File: config.mk
export PLATFORM = asap7
export DESIGN_NAME = inta_sequencer
export DESIGN_NICKNAME = d
export VERILOG_FILES = /design/src/rtl/inta_sequencer.sv
export SDC_FILE = /design/constraint.sdc
export NUM_CORES = 1
export LEC_CHECK = 0
export BUFFER_PORTS_ARGS = -buffer_cell BUFx2_ASAP7_75t_R
export CORE_UTILIZATION = 53
export CORNER = BC
export CTS_BUF_LIST = BUFx4_ASAP7_75t_R
export DETAILED_ROUTE_END_ITERATION = 8
export MAX_ROUTING_LAYER = M5
export PLACE_DENSITY = 0.83
export SYNTH_ARGS = -nofsm -noshare
export SYNTH_HDL_FRONTEND = slang
export SYNTH_SLANG_ARGS = --single-unit
File: constraint.sdc
# times in ps, capacitances in fF
create_clock -name clk -period 195 [get_ports clk]
set_input_delay 29.25 -clock clk [delete_from_list [all_inputs] [get_ports clk]]
set_output_delay 29.25 -clock clk [all_outputs]
set_load 2 [all_outputs]
File: src/rtl/inta_sequencer.sv
// inta_sequencer: 8259-style interrupt acknowledge sequencer.
// Raises int_out when an unmasked request outranks every in-service level,
// then tracks the two-pulse INTA handshake from the CPU: the first pulse
// latches the winning IR index (ack1 strobe), the second presents the vector
// byte {vector_base, index} on data_out (ack2 strobe, data_oe).
// A request that disappears before the first pulse gives a spurious cycle
// that reports IR7 without ack1.
// Ports:
//   clk, reset            - clock, synchronous active-high reset
//   irr[7:0], isr[7:0]    - pending requests, in-service bits
//   inta_n                - CPU acknowledge, active-low, synchronous
//   vector_base[4:0]      - vector bits T7..T3
//   int_out               - interrupt request to the CPU
//   highest_priority_idx  - latched IR index
//   ack1, ack2            - active-low one-cycle acknowledge strobes
//   data_out, data_oe     - vector byte and its drive enable
// Build option: define INTA_ROTATE_EN for rotating priority (the serviced
// level becomes the lowest priority after each non-spurious ack2).
module inta_sequencer (
   input  logic       clk,
   input  logic       reset,
   input  logic [7:0] irr,
   input  logic [7:0] isr,
   input  logic       inta_n,
   input  logic [4:0] vector_base,
   output logic       int_out,
   output logic [2:0] highest_priority_idx,
   output logic       ack1,
   output logic       ack2,
   output logic [7:0] data_out,
   output logic       data_oe
);

   typedef enum logic [2:0] {StIdle, StWait1, StPulse1, StWait2, StPulse2} state_e;

   state_e     state_q;
   logic       inta_q;
   logic       int_out_q;
   logic [2:0] idx_q;
   logic       ack1_q;
   logic       ack2_q;
   logic [7:0] data_q;
   logic       data_oe_q;
   logic       spurious_q;
   logic [2:0] lowest;

`ifdef INTA_ROTATE_EN
   logic [2:0] lowest_q;
   assign lowest = lowest_q;
`else
   assign lowest = 3'd7;
`endif

   logic inta_fall;
   logic inta_rise;
   assign inta_fall = inta_q & ~inta_n;
   assign inta_rise = ~inta_q & inta_n;

   // Walk levels from highest priority (lowest+1) downward; the first set isr
   // bit blocks everything at or below it.
   logic       win_valid;
   logic [2:0] win_idx;
   logic       blocked;
   logic [2:0] pos;

   always_comb begin
      win_valid = 1'b0;
      win_idx   = 3'd0;
      blocked   = 1'b0;
      pos       = 3'd0;
      for (int k = 0; k < 8; k++) begin
         pos = lowest + 3'(k + 1);
         if (!win_valid && !blocked) begin
            if (isr[pos]) begin
               blocked = 1'b1;
            end else if (irr[pos]) begin
               win_valid = 1'b1;
               win_idx   = pos;
            end
         end
      end
   end

   always_ff @(posedge clk) begin
      if (reset) begin
         state_q    <= StIdle;
         inta_q     <= 1'b1;
         int_out_q  <= 1'b0;
         idx_q      <= 3'd0;
         ack1_q     <= 1'b1;
         ack2_q     <= 1'b1;
         data_q     <= 8'h00;
         data_oe_q  <= 1'b0;
         spurious_q <= 1'b0;
`ifdef INTA_ROTATE_EN
         lowest_q   <= 3'd7;
`endif
      end else begin
         inta_q <= inta_n;
         // Strobes default high so each low lasts exactly one cycle.
         ack1_q <= 1'b1;
         ack2_q <= 1'b1;
         unique case (state_q)
            StIdle: begin
               if (win_valid) begin
                  state_q   <= StWait1;
                  int_out_q <= 1'b1;
               end
            end
            StWait1: begin
               if (inta_fall) begin
                  state_q    <= StPulse1;
                  int_out_q  <= 1'b0;
                  idx_q      <= win_valid ? win_idx : 3'd7;
                  ack1_q     <= ~win_valid;
                  spurious_q <= ~win_valid;
               end
            end
            StPulse1: begin
               if (inta_rise) begin
                  state_q <= StWait2;
               end
            end
            StWait2: begin
               if (inta_fall) begin
                  state_q   <= StPulse2;
                  ack2_q    <= 1'b0;
                  data_oe_q <= 1'b1;
                  // Spurious cycles always report IR7.
                  data_q    <= {vector_base, spurious_q ? 3'd7 : idx_q};
`ifdef INTA_ROTATE_EN
                  if (!spurious_q) begin
                     lowest_q <= idx_q;
                  end
`endif
               end
            end
            StPulse2: begin
               if (inta_rise) begin
                  state_q   <= StIdle;
                  data_oe_q <= 1'b0;
                  data_q    <= 8'h00;
               end
            end
            default: state_q <= StIdle;
         endcase
      end
   end

   assign int_out              = int_out_q;
   assign highest_priority_idx = idx_q;
   assign ack1                 = ack1_q;
   assign ack2                 = ack2_q;
   assign data_out             = data_q;
   assign data_oe              = data_oe_q;

endmodule

Yosys cells after proc, flatten, opt, wreduce, memory -nomap -nowiden

Cells that the tools add are included.
Widths: inputs -> output; s select.

Output and inout port bits: 15
Register bits after elaboration: 20
Input port bits: 24
Logic and storage cells: 131

Reductions and logical operators: 30
Equal/unequal tests: 9
Mux-type cells: 75
Bitwise operators: 8

Operator list:

| cell               | number |
|---|---|
| $mux 3             | 25 |
| $mux 1             | 44 |
| $mux 8             | 2 |
| $pmux 8 s2         | 1 |
| $pmux 3 s5         | 1 |
| $logic_not 1->1    | 14 |
| $ne 2x2->1 const B | 5 |
| $logic_and 1x1->1  | 7 |
| $eq 3x2->1 const B | 2 |
| $not 1->1          | 6 |
| $reduce_and 3->1   | 2 |
| $reduce_and 5->1   | 1 |
| $pmux 1 s2         | 2 |
| $reduce_bool 2->1  | 2 |
| $eq 3x1->1 const B | 1 |
| $eq 3x3->1 const B | 1 |
| $logic_not 3->1    | 1 |
| $reduce_or 3->1    | 1 |
| $and 1x1->1        | 2 |
| $reduce_and 2->1   | 1 |
| $reduce_or 2->1    | 1 |

Longest topological paths before layout

Gate-level depths: netlist (run 1).

Depth after elaboration: 25
Gate-level depth with buffers: 6
Gate-level depth less buffers: 6

Worst setup path before layout (run 1)

OpenSTA, ideal clock, no wires.

Path type: register to register
Start point: register state_q[1]
End point: register idx_q[0] (netlist: highest_priority_idx[0])
Data required time: 180.0 ps
Path slack: 27.0 ps
Setup time: 15.0 ps
Period minus slack after synthesis: 168.0 ps
Buffers on the path: 1
Cell stages (with the launch flop): 7
Arrival: 153.0 ps
Cell sequence: DFFHQNx1 BUFx6f NAND2x1 OR4x1 INVx1 OA21x2 OA21x2

Longest elaborated chain between the ends: 2

Ends and longest elaborated chain:

| what                              | line | source |
|---|---|---|
| start, declared                   | 36   | `state_e state_q;` |
| start signal, assigned            | 86   | `state_q <= StIdle;` |
| start signal, assigned            | 106  | `state_q <= StWait1;` |
| start signal, assigned            | 112  | `state_q <= StPulse1;` |
| $eq 3x1->1                        | 103  | `unique case (state_q)` |
| $reduce_and 2->1 (no source line) | -    |  |
| end signal, assigned              | 114  | `idx_q <= win_valid ? win_idx : 3'd7;` |
| end, declared                     | 39   | `logic [2:0] idx_q;` |

Every way passes these cells.
A chain may end at the register's enable or synchronous reset.

Worst setup path in the final report (run 1)

Start point: register state_q[0]
End point: register state_q[1]

Longest elaborated chain between the ends: 3
Elaborated cells on any way between the ends: 12
Classes of those cells: eq/ne (9); mux (1); reduce/logical (2)

Ends and longest elaborated chain:

| what                               | line |
|---|---|
| $eq 3x2->1 (tied with other cells) | 103 |
| $ne 2x2->1 (no source line)        | - |
| $reduce_and 5->1 (no source line)  | - |

Several ways; a longest one is shown, not always the timed one.

==> summary.txt, run 1 <==
Power and ir drop
  • Switching share of total power: 0.300
  • Power per cell area: 19900 mW/mm2
  • IR drop worst, VDD: 0.0102 V
  • Clock Power Share: 0.235
  • Power share of the combinational group: 0.278
  • Sequential share of power: 0.487
  • NetSw: 116 uW
  • P_int: 270 uW
  • Leakage: between 0.01 and 0.015 uW

Clock network
  • Total clock sinks: 20
  • H-tree levels: 1
  • CTS tree: built
  • CTS resizes: 0
  • TritonCTS buffer count: 3
  • Setup bufs post-CTS: 0
  • Clock tree root buffer cell: BUFx4
  • Skew-Pair Late Insertion Delay: around 39 ps
  • CTS Buffer Depth: 2
  • Hold buffer count at cts: 0
  • Register clock-pin slew on the reported worst setup and hold paths: 18 ps

STA
  • PnR worst setup slack: 19.9 ps
  • Worst-margin pin slew: 49.2 ps
  • Setup-failing EPs final: 0
  • WHS: 2.66 ps
  • Layout Skew: between 1 and 1.5 ps
  • Final count of hold timing violations: 0
  • Sum of negative setup slack: 0 ps
  • Worst slew margin: 0.846
  • Max Slew Vio Count: 0
  • Upper clock frequency limit: 5710 MHz
  • RSZ-0062 raised after global routing: no
  • Crit path time final: approximately 180 ps
  • Final period util: 0.898

Critical path
  • Worst path max stage delay: roughly 52 ps
  • Kind of critical path: reg2reg
  • Worst reg2reg path depth: 6
  • R2R Path Start: state_q[0]
  • Req. time, crit path: between 200 and 250 ps
  • Startpoint types: flip-flop
  • Worst R2R Setup Slack: 20 ps
  • Critical Path End: state_q[1]
  • Worst-path cell chain: INVx1 -> OA211x2 -> OR3x1 -> OAI21x1 -> AO21x1 -> AND2x2
  • RR Endpoint: state_q[1]
  • Worst path slowest cell: DFFHQNx1
  • CP Capture Type: flip-flop
  • CP startpoint: state_q[0]
  • Crit Path Max Fanout: 7
  • Critical Path AT: 208 ps

Synth
  • Mapped cell area: 15.4 um2
  • Synth top area share: 0.380
  • Area leader, netlist: DFFHQNx1
  • Syn_area_per_cell: 0.122 um2
  • Register area share after synthesis: 0.380
  • Ys Warns: 1
  • Synth unique cells: 28
  • Post-Syn Instances: 126
  • Top cells by area, synth: DFFHQNx1, OA21x2, INVx1, AO21x1, AO22x1
  • Yosys reg bits: 20
  • Post-Syn Nets: 150

Route
  • First-iteration detailed-routing DRC count: 53
  • Routed wl M3: 133 um
  • Drt drc: 0
  • Routed length on M2: 97 um
  • Routed WL per cell: 1.34 um
  • M4 wire len: 23 um
  • Vias: 1142
  • DR vias/cell: 5.60
  • DRT Pass-1 Iters: 2
  • Post-Route WL: 274 um
  • Post-DRT Antenna Nets: 0

GRT
  • Vias in the first global route: 1222
  • GRT overflow: 0
  • First-pass GRT wire length: 474 um
  • Largest net degree at the start of global routing: 13
  • Total GRT Usage: 0.0908

Place
  • DP Area: 19.0 um2
  • Place WS: approximately 16 ps
  • Routability cong.: 0.557
  • Dpl hpwl: roughly 240 um
  • Port-buffer cells: 38

Die
  • Initial Utilization: 0.560
  • Die area: between 50 and 60 um2
  • Site Rows: 19
  • I/O pins: 39
  • Core ar.: 27.4 um2
  • Die height: 7.38 um
  • Die width: between 7 and 8 um

Outcome
  • Outcome: completed

Layout
  • Share of cells above drive strength 1: 0.410
  • Number of inserted diodes: 0
  • Final Instance Area: 19.4 um2
  • Fin util: 0.706
  • Layout area overhead: 26.1%
  • Final #Nets: 191

Hold path
  • Min-Delay Path Depth: 2
  • Worst hold path type: in2reg

Run
  • Max-Cap Viols: 0
==> Yosys cell counts (all sizes together) <==
cell type / count
XOR2: 1
AOI211: 1
NOR2: 7
BUF: 3
AND3: 3
AOI21: 3
DFFHQN: 20
NAND2: 5
OR3: 7
OR2: 2
AO21: 8
AND2: 3
AO221: 2
OAI22: 1
INV: 29
OA211: 3
AO22: 5
AOI221: 1
AOI22: 1
NOR3: 1
OR5: 1
OR4: 1
OA21: 14
OAI21: 4
==> registers in the layout (all words and copies together) (netlist names) <==
| register | count |
|---|---|
| ack2 | 1 |
| int_out | 1 |
| spurious_q | 1 |
| ack1 | 1 |
| data_out | 8 |
| highest_priority_idx | 3 |
| data_oe | 1 |
| inta_q | 1 |
| state_q | 3 |
==> power by group through the flow <==
stage                     Clock [uW]  Sequential, uW  Combinational, uW
after global placement             0             193                105
after floorplan                    0             188               89.6
after global routing            96.4             189                112
after CTS                       91.3             188                108
after detailed placement           0             194                107
final                           90.9             188                107
==> stage by stage <==
stage / total power, uW / std cells
after floorplan: 278 / 126
after global placement: 298 / 200
after detailed placement: 301 / 200
after CTS: 387 / 204
after global routing: 397 / 204
final: 386 / 204
==> cell type report <==
class                      instances  area [um2]
multi-input combinational         74        7.92
inverter                          29        1.27
clock buffer                       3       0.306
sequential                        20        5.83
timing repair buffer              39        2.86
fill                             167        8.06
clock inverter                     1      0.0729
tap                               38        1.11
==> metal layers <==
layer	track usage	share of wire
M7	-	0
M6	-	0
M5	0.0367	0.073
M4	0.0215	0.084
M3	0.148	0.49
M2	0.134	0.35
==> cell usage in the layout (no fill, tap or decap), drive strengths merged <==
| cell type | count |
|---|---|
| OAI21 | 4 |
| AO221 | 2 |
| AOI21 | 3 |
| NOR3 | 1 |
| OR3 | 7 |
| OAI22 | 1 |
| OR2 | 2 |
| OR4 | 1 |
| OA21 | 14 |
| AO22 | 5 |
| AOI22 | 1 |
| INV | 30 |
| BUF | 42 |
| AO21 | 8 |
| NOR2 | 7 |
| AOI211 | 1 |
| NAND2 | 5 |
| OA211 | 3 |
| DFFHQN | 20 |
| XOR2 | 1 |
| AOI221 | 1 |
| OR5 | 1 |
| AND3 | 3 |
| AND2 | 3 |
==> cell families (layout without fill, tap and decap cells) <==
| logic type | Yosys count | after routing | share of synthesized area |
|---|---|---|---|
| AO/OA/AOI/OAI | 43 | 43 | 0.320 |
| XOR/XNOR | 1 | 1 | 0.0104 |
| buffers and inverters | 32 | 72 | 0.104 |
| flip-flops | 20 | 20 | 0.380 |
| AND/OR/NAND/NOR | 30 | 30 | 0.185 |
==> critical path: cells and delay by family, from the launching register on <==
family	cells	cell delay, ps
buffers and inverters	1	18
AO/OA/AOI/OAI	3	58
flip-flops	1	52
AND/OR/NAND/NOR	2	39
==> how the worst min path moves through the flow <==
stage | startpoint | endpoint | slack [ps]
after global placement | int_out | int_out | 40
after CTS | vector_base[2] | data_out[5] | 3
final | vector_base[2] | data_out[5] | 3
after detailed placement | int_out | int_out | 42
after global routing | vector_base[2] | data_out[5] | 1
after floorplan | vector_base[0] | data_out[3] | 34
(Power assumes the default switching activity.)
==> run 2, diff against run 1 <==
- CORE_UTILIZATION: 53 -> 40
- PLACE_DENSITY: 0.83 -> 0.66
- clock period: 195 -> 190 ps (I/O delays scaled with it)
==> summary.txt, run 2 (synthesis gave the netlist of run 1 again) <==
Route
  • Post-Route WL: 270 um
  • First-iteration detailed-routing DRC count: 10
  • DR vias/cell: 5.42
  • Drt drc: 0
  • Post-DRT Antenna Nets: 0
  • Vias: 1138
  • Routed WL per cell: roughly 1.3 um
  • DRT Pass-1 Iters: 2

Critical path
  • Crit Path Max Fanout: 7
  • CP Capture Type: flip-flop
  • Critical Path AT: 213 ps
  • Req. time, crit path: 228 ps
  • Kind of critical path: reg2reg
  • Worst path max stage delay: between 50 and 60 ps
  • Worst-path cell chain: INVx1 -> OR5x1 -> OAI21x1 -> NOR2x1 -> AO22x1
  • Worst path slowest cell: OR5x1
  • Startpoint types: flip-flop

Layout
  • Multi-input gate area: 7.92 um2
  • Commonest non-fill, non-tap cell in the layout: BUFx2
  • # fillers: 191
  • Largest register FFs: 8
  • Sequential cell area: 5.83 um2
  • Final #Nets: 191
  • Number of inserted diodes: 0
  • Layout area overhead: 27.3%
  • Most frequent cells in the layout: BUFx2, INVx1, DFFHQNx1
  • Share of cells above drive strength 1: 0.410

STA
  • Upper clock frequency limit: 5720 MHz
  • Final period util: 0.919
  • Crit path time final: 175 ps
  • Sum of negative setup slack: 0 ps
  • Max Slew Vio Count: 0
  • Final count of hold timing violations: 0
  • Setup-failing EPs final: 0
  • Layout Skew: 2.18 ps
  • RSZ-0062 raised after global routing: no
  • Worst-margin pin slew: 45.8 ps
  • Worst slew margin: 0.857

Clock network
  • Total clock sinks: 20
  • Hold buffer count at cts: 0
  • CTS tree: built
  • Clock tree root buffer cell: BUFx4
  • TritonCTS buffer count: 3
  • H-tree levels: 1
  • Setup bufs post-CTS: 0
  • Register clock-pin slew on the reported worst setup and hold paths: 18 ps
  • Skew-Pair Late Insertion Delay: 39 ps
  • CTS Buffer Depth: 2
  • CTS resizes: 0

Power and ir drop
  • Tot Pwr: 396 uW
  • Leakage: 0.0116 uW
  • IR drop worst, VDD: 0.00477 V
  • Power per cell area: 20200 mW/mm2

Hold path
  • Worst hold path type: in2reg

Outcome
  • Outcome: completed

Place
  • Port-buffer cells: 38
  • Routability cong.: 0.564
  • Dpl hpwl: 237 um

Die
  • Die height: between 8 and 9 um
  • Site Rows: 22
  • Core ar.: 36.6 um2
  • Initial Utilization: 0.420
  • I/O pins: 39
  • Die area: 67.2 um2
  • Die width: between 8 and 9 um

GRT
  • GRT overflow: 0
  • Total GRT Usage: 0.0691
  • Vias in the first global route: 1156
  • First-pass GRT wire length: 463 um
  • Largest net degree at the start of global routing: 13

Run
  • Max-Cap Viols: 0
## run 2: cell counts in the layout (fill, tap and decap cells not counted)
No cell type changed its count.
## run 2: worst max-delay path, delay by kind of cell (launching register included)
family                 cells  cell delay, ps
and+or+nand+nor            2              66
AOI/OAI and AO/OA          2              41
DFF                        1              50
buffers and inverters      1              15
## run 2: metal layers
metal,track usage,up-vias,routed length (um)
M1,-,501,-
M2,0.105,560,102
M3,0.115,59,134
M4,0.0147,18,20
M5,0.0226,0,13
M6,-,0,0
M7,-,-,0
## run 2: final timing paths
kind / startpoint / to / slack, ps / cells past startpoint
hold reg to reg: int_out / int_out / 41 / 1
setup reg to reg: state_q[2] / data_out[5] / 15 / 5
setup / recovery: state_q[2] / data_out[5] / 15 / 5
hold / removal: vector_base[3] / data_out[6] / 2 / 2
## run 2: through the flow
step | std cells | hold WS [ps] | utilization | setup slack [ps] | area, um2
after global placement | 206 | 41.5 | 0.524 | 17.3 | 19.2
after global routing | 210 | 0.348 | 0.534 | 7.96 | 19.5
after floorplan | 126 | 32.9 | - | 22.0 | 15.4
final | 210 | 1.72 | 0.534 | 15.3 | 19.5
after CTS | 210 | 1.73 | 0.534 | 16.3 | 19.5
after detailed placement | 206 | 41.1 | 0.524 | 11.9 | 19.2
## run 2: cell type report
| class | instances | area share |
|---|---|---|
| clock inverter | 1 | 0.00373 |
| multi-input combinational | 74 | 0.405 |
| sequential | 20 | 0.299 |
| tap | 44 | 0.0657 |
| timing repair buffer | 39 | 0.146 |
| inverter | 29 | 0.0649 |
| clock buffer | 3 | 0.0157 |
## run 2: where the power goes
group          internal, uW  total [uW]  switching, uW
combinational          59.7         113           53.7
clock                  40.8        91.8           51.0
sequential              178         190           12.1
==> run 3, diff against run 2 <==
- PLACE_DENSITY: 0.66 -> 0.68
- clock period: 190 -> 160 ps (I/O delays scaled with it)
==> summary.txt, run 3 (synthesis gave the netlist of run 1 again) <==
GRT
  • GRT overflow: 0
  • Vias in the first global route: about 1200
  • First-pass GRT wire length: roughly 490 um
  • Total GRT Usage: 0.0719
  • Largest net degree at the start of global routing: 13

Clock network
  • CTS Buffer Depth: 2
  • Total clock sinks: 20
  • Clock tree root buffer cell: BUFx4
  • H-tree levels: 1
  • Register clock-pin slew on the reported worst setup and hold paths: 17 ps
  • CTS tree: built
  • TritonCTS buffer count: 3
  • Skew-Pair Late Insertion Delay: 39 ps

Hold path
  • Hold endpoint: inta_q
  • Hold path start: inta_n
  • Worst hold path type: in2reg
  • Min-Delay Path Depth: 2

Power and ir drop
  • IR drop worst, VDD: 0.00586 V
  • Leakage: around 0.014 uW
  • Tot Pwr: about 500 uW
  • Power per cell area: 23300 mW/mm2

Layout
  • Number of inserted diodes: 0
  • Final #Nets: 213
  • Most frequent cells in the layout: BUFx2, INVx1, DFFHQNx1
  • Largest register FFs: 8
  • Commonest non-fill, non-tap cell in the layout: BUFx2
  • Layout area overhead: 39.6%
  • # fillers: 210
  • Fin util: 0.586
  • Share of cells above drive strength 1: 0.500

Place
  • Routability cong.: approximately 0.56
  • Port-buffer cells: 38
  • Place WS: -12.6 ps
  • Dpl hpwl: 248 um

Route
  • DRT Pass-1 Iters: 2
  • Post-Route WL: 281 um
  • DR vias/cell: 5.32
  • Post-DRT Antenna Nets: 0
  • Vias: around 1200
  • First-iteration detailed-routing DRC count: 29
  • Routed WL per cell: 1.21 um
  • Drt drc: 0

Critical path
  • Worst R2R Setup Slack: 0.05 ps
  • Startpoint types: flip-flop
  • Worst-path cell chain: BUFx3 -> XOR2x2 -> AND3x1 -> OA21x2 -> AO21x1 -> AND2x2
  • CP Capture Type: flip-flop
  • Critical Path AT: 193 ps
  • Worst path slowest cell: DFFHQNx2
  • WP buf/inv: 1
  • Critical Path Stages: 6
  • Crit Path Max Fanout: 5
  • Worst path max stage delay: 51 ps
  • Cell family with most CP delay: flip-flops
  • Kind of critical path: reg2reg
  • Req. time, crit path: 193 ps
  • Worst reg2reg path depth: 6
  • RR Endpoint: state_q[1]
  • R2R Path Start: state_q[2]

STA
  • PnR worst setup slack: 0.0463 ps
  • Crit path time final: 160 ps
  • Upper clock frequency limit: 6250 MHz
  • Worst slew margin: 0.871
  • Max Slew Vio Count: 0
  • Final count of hold timing violations: 0
  • Worst-margin pin slew: 41.3 ps
  • RSZ-0062 raised after global routing: yes
  • Layout Skew: 1.81 ps
  • Setup-failing EPs final: 0
  • Final period util: 1.00

Die
  • Initial Utilization: 0.420
  • Core ar.: 36.6 um2
  • Die width: 8.20 um
  • I/O pins: 39
  • Die height: 8.20 um
  • Site Rows: 22
  • Die area: 67.2 um2

Run
  • Max-Cap Viols: 0

Outcome
  • Outcome: completed
## run 3: how the worst max path moves through the flow
stage                  end        from  slack [ps]
6_report        state_q[1]  state_q[2]        0.05
5_1_grt        data_out[3]  state_q[2]          -4
4_1_cts        data_out[3]  state_q[2]         0.1
3_5_place_dp   data_out[3]  state_q[2]         -13
3_3_place_gp   data_out[3]  state_q[2]         -11
2_1_floorplan   state_q[1]  state_q[0]          -4
## run 3: timing repair
| action | CTS | global route |
|---|---|---|
| setup buffers | 1 | 0 |
| setup endpoints to repair | 7 | 11 |
| endpoints found under the hold margin | 8 | 0 |
| gates resized for setup | 3 | 0 |
| pin swaps | 3 | 3 |
| hold buffers | 6 | 0 |
## run 3: report_power, final
group	switching [uW]	leakage, uW	internal (uW)
combinational	68.3	0.00999	93.1
sequential	15.6	0.00326	213
clock	61.0	0.000277	48.5
## run 3: area by class of cell
class	instances	area [um2]	share of cell area
clock inverter	1	0.0729	0.00340
sequential	20	5.86	0.273
multi-input combinational	74	7.93	0.370
tap	44	1.28	0.0599
inverter	29	1.28	0.0599
timing repair buffer	61	4.69	0.219
clock buffer	3	0.306	0.0143
## run 3: through the flow
stage	setup TNS [ps]	hold slack (ps)	std cells	cell area, um2
finish	0	5.57	232	21.4
global placement	-64.7	38.6	221	20.5
floorplan	-11.9	28.4	126	15.4
detailed placement	-77.2	39.2	221	20.5
global route	-23.8	4.69	232	21.4
CTS	0	4.67	232	21.4
## run 3: per-layer routing
layer,vias up,track usage,routed length [um]
M1,545,-,-
M2,614,0.111,111
M3,58,0.116,132
M4,17,0.0190,25
M5,0,0.0226,12
M6,0,-,0
M7,-,-,0
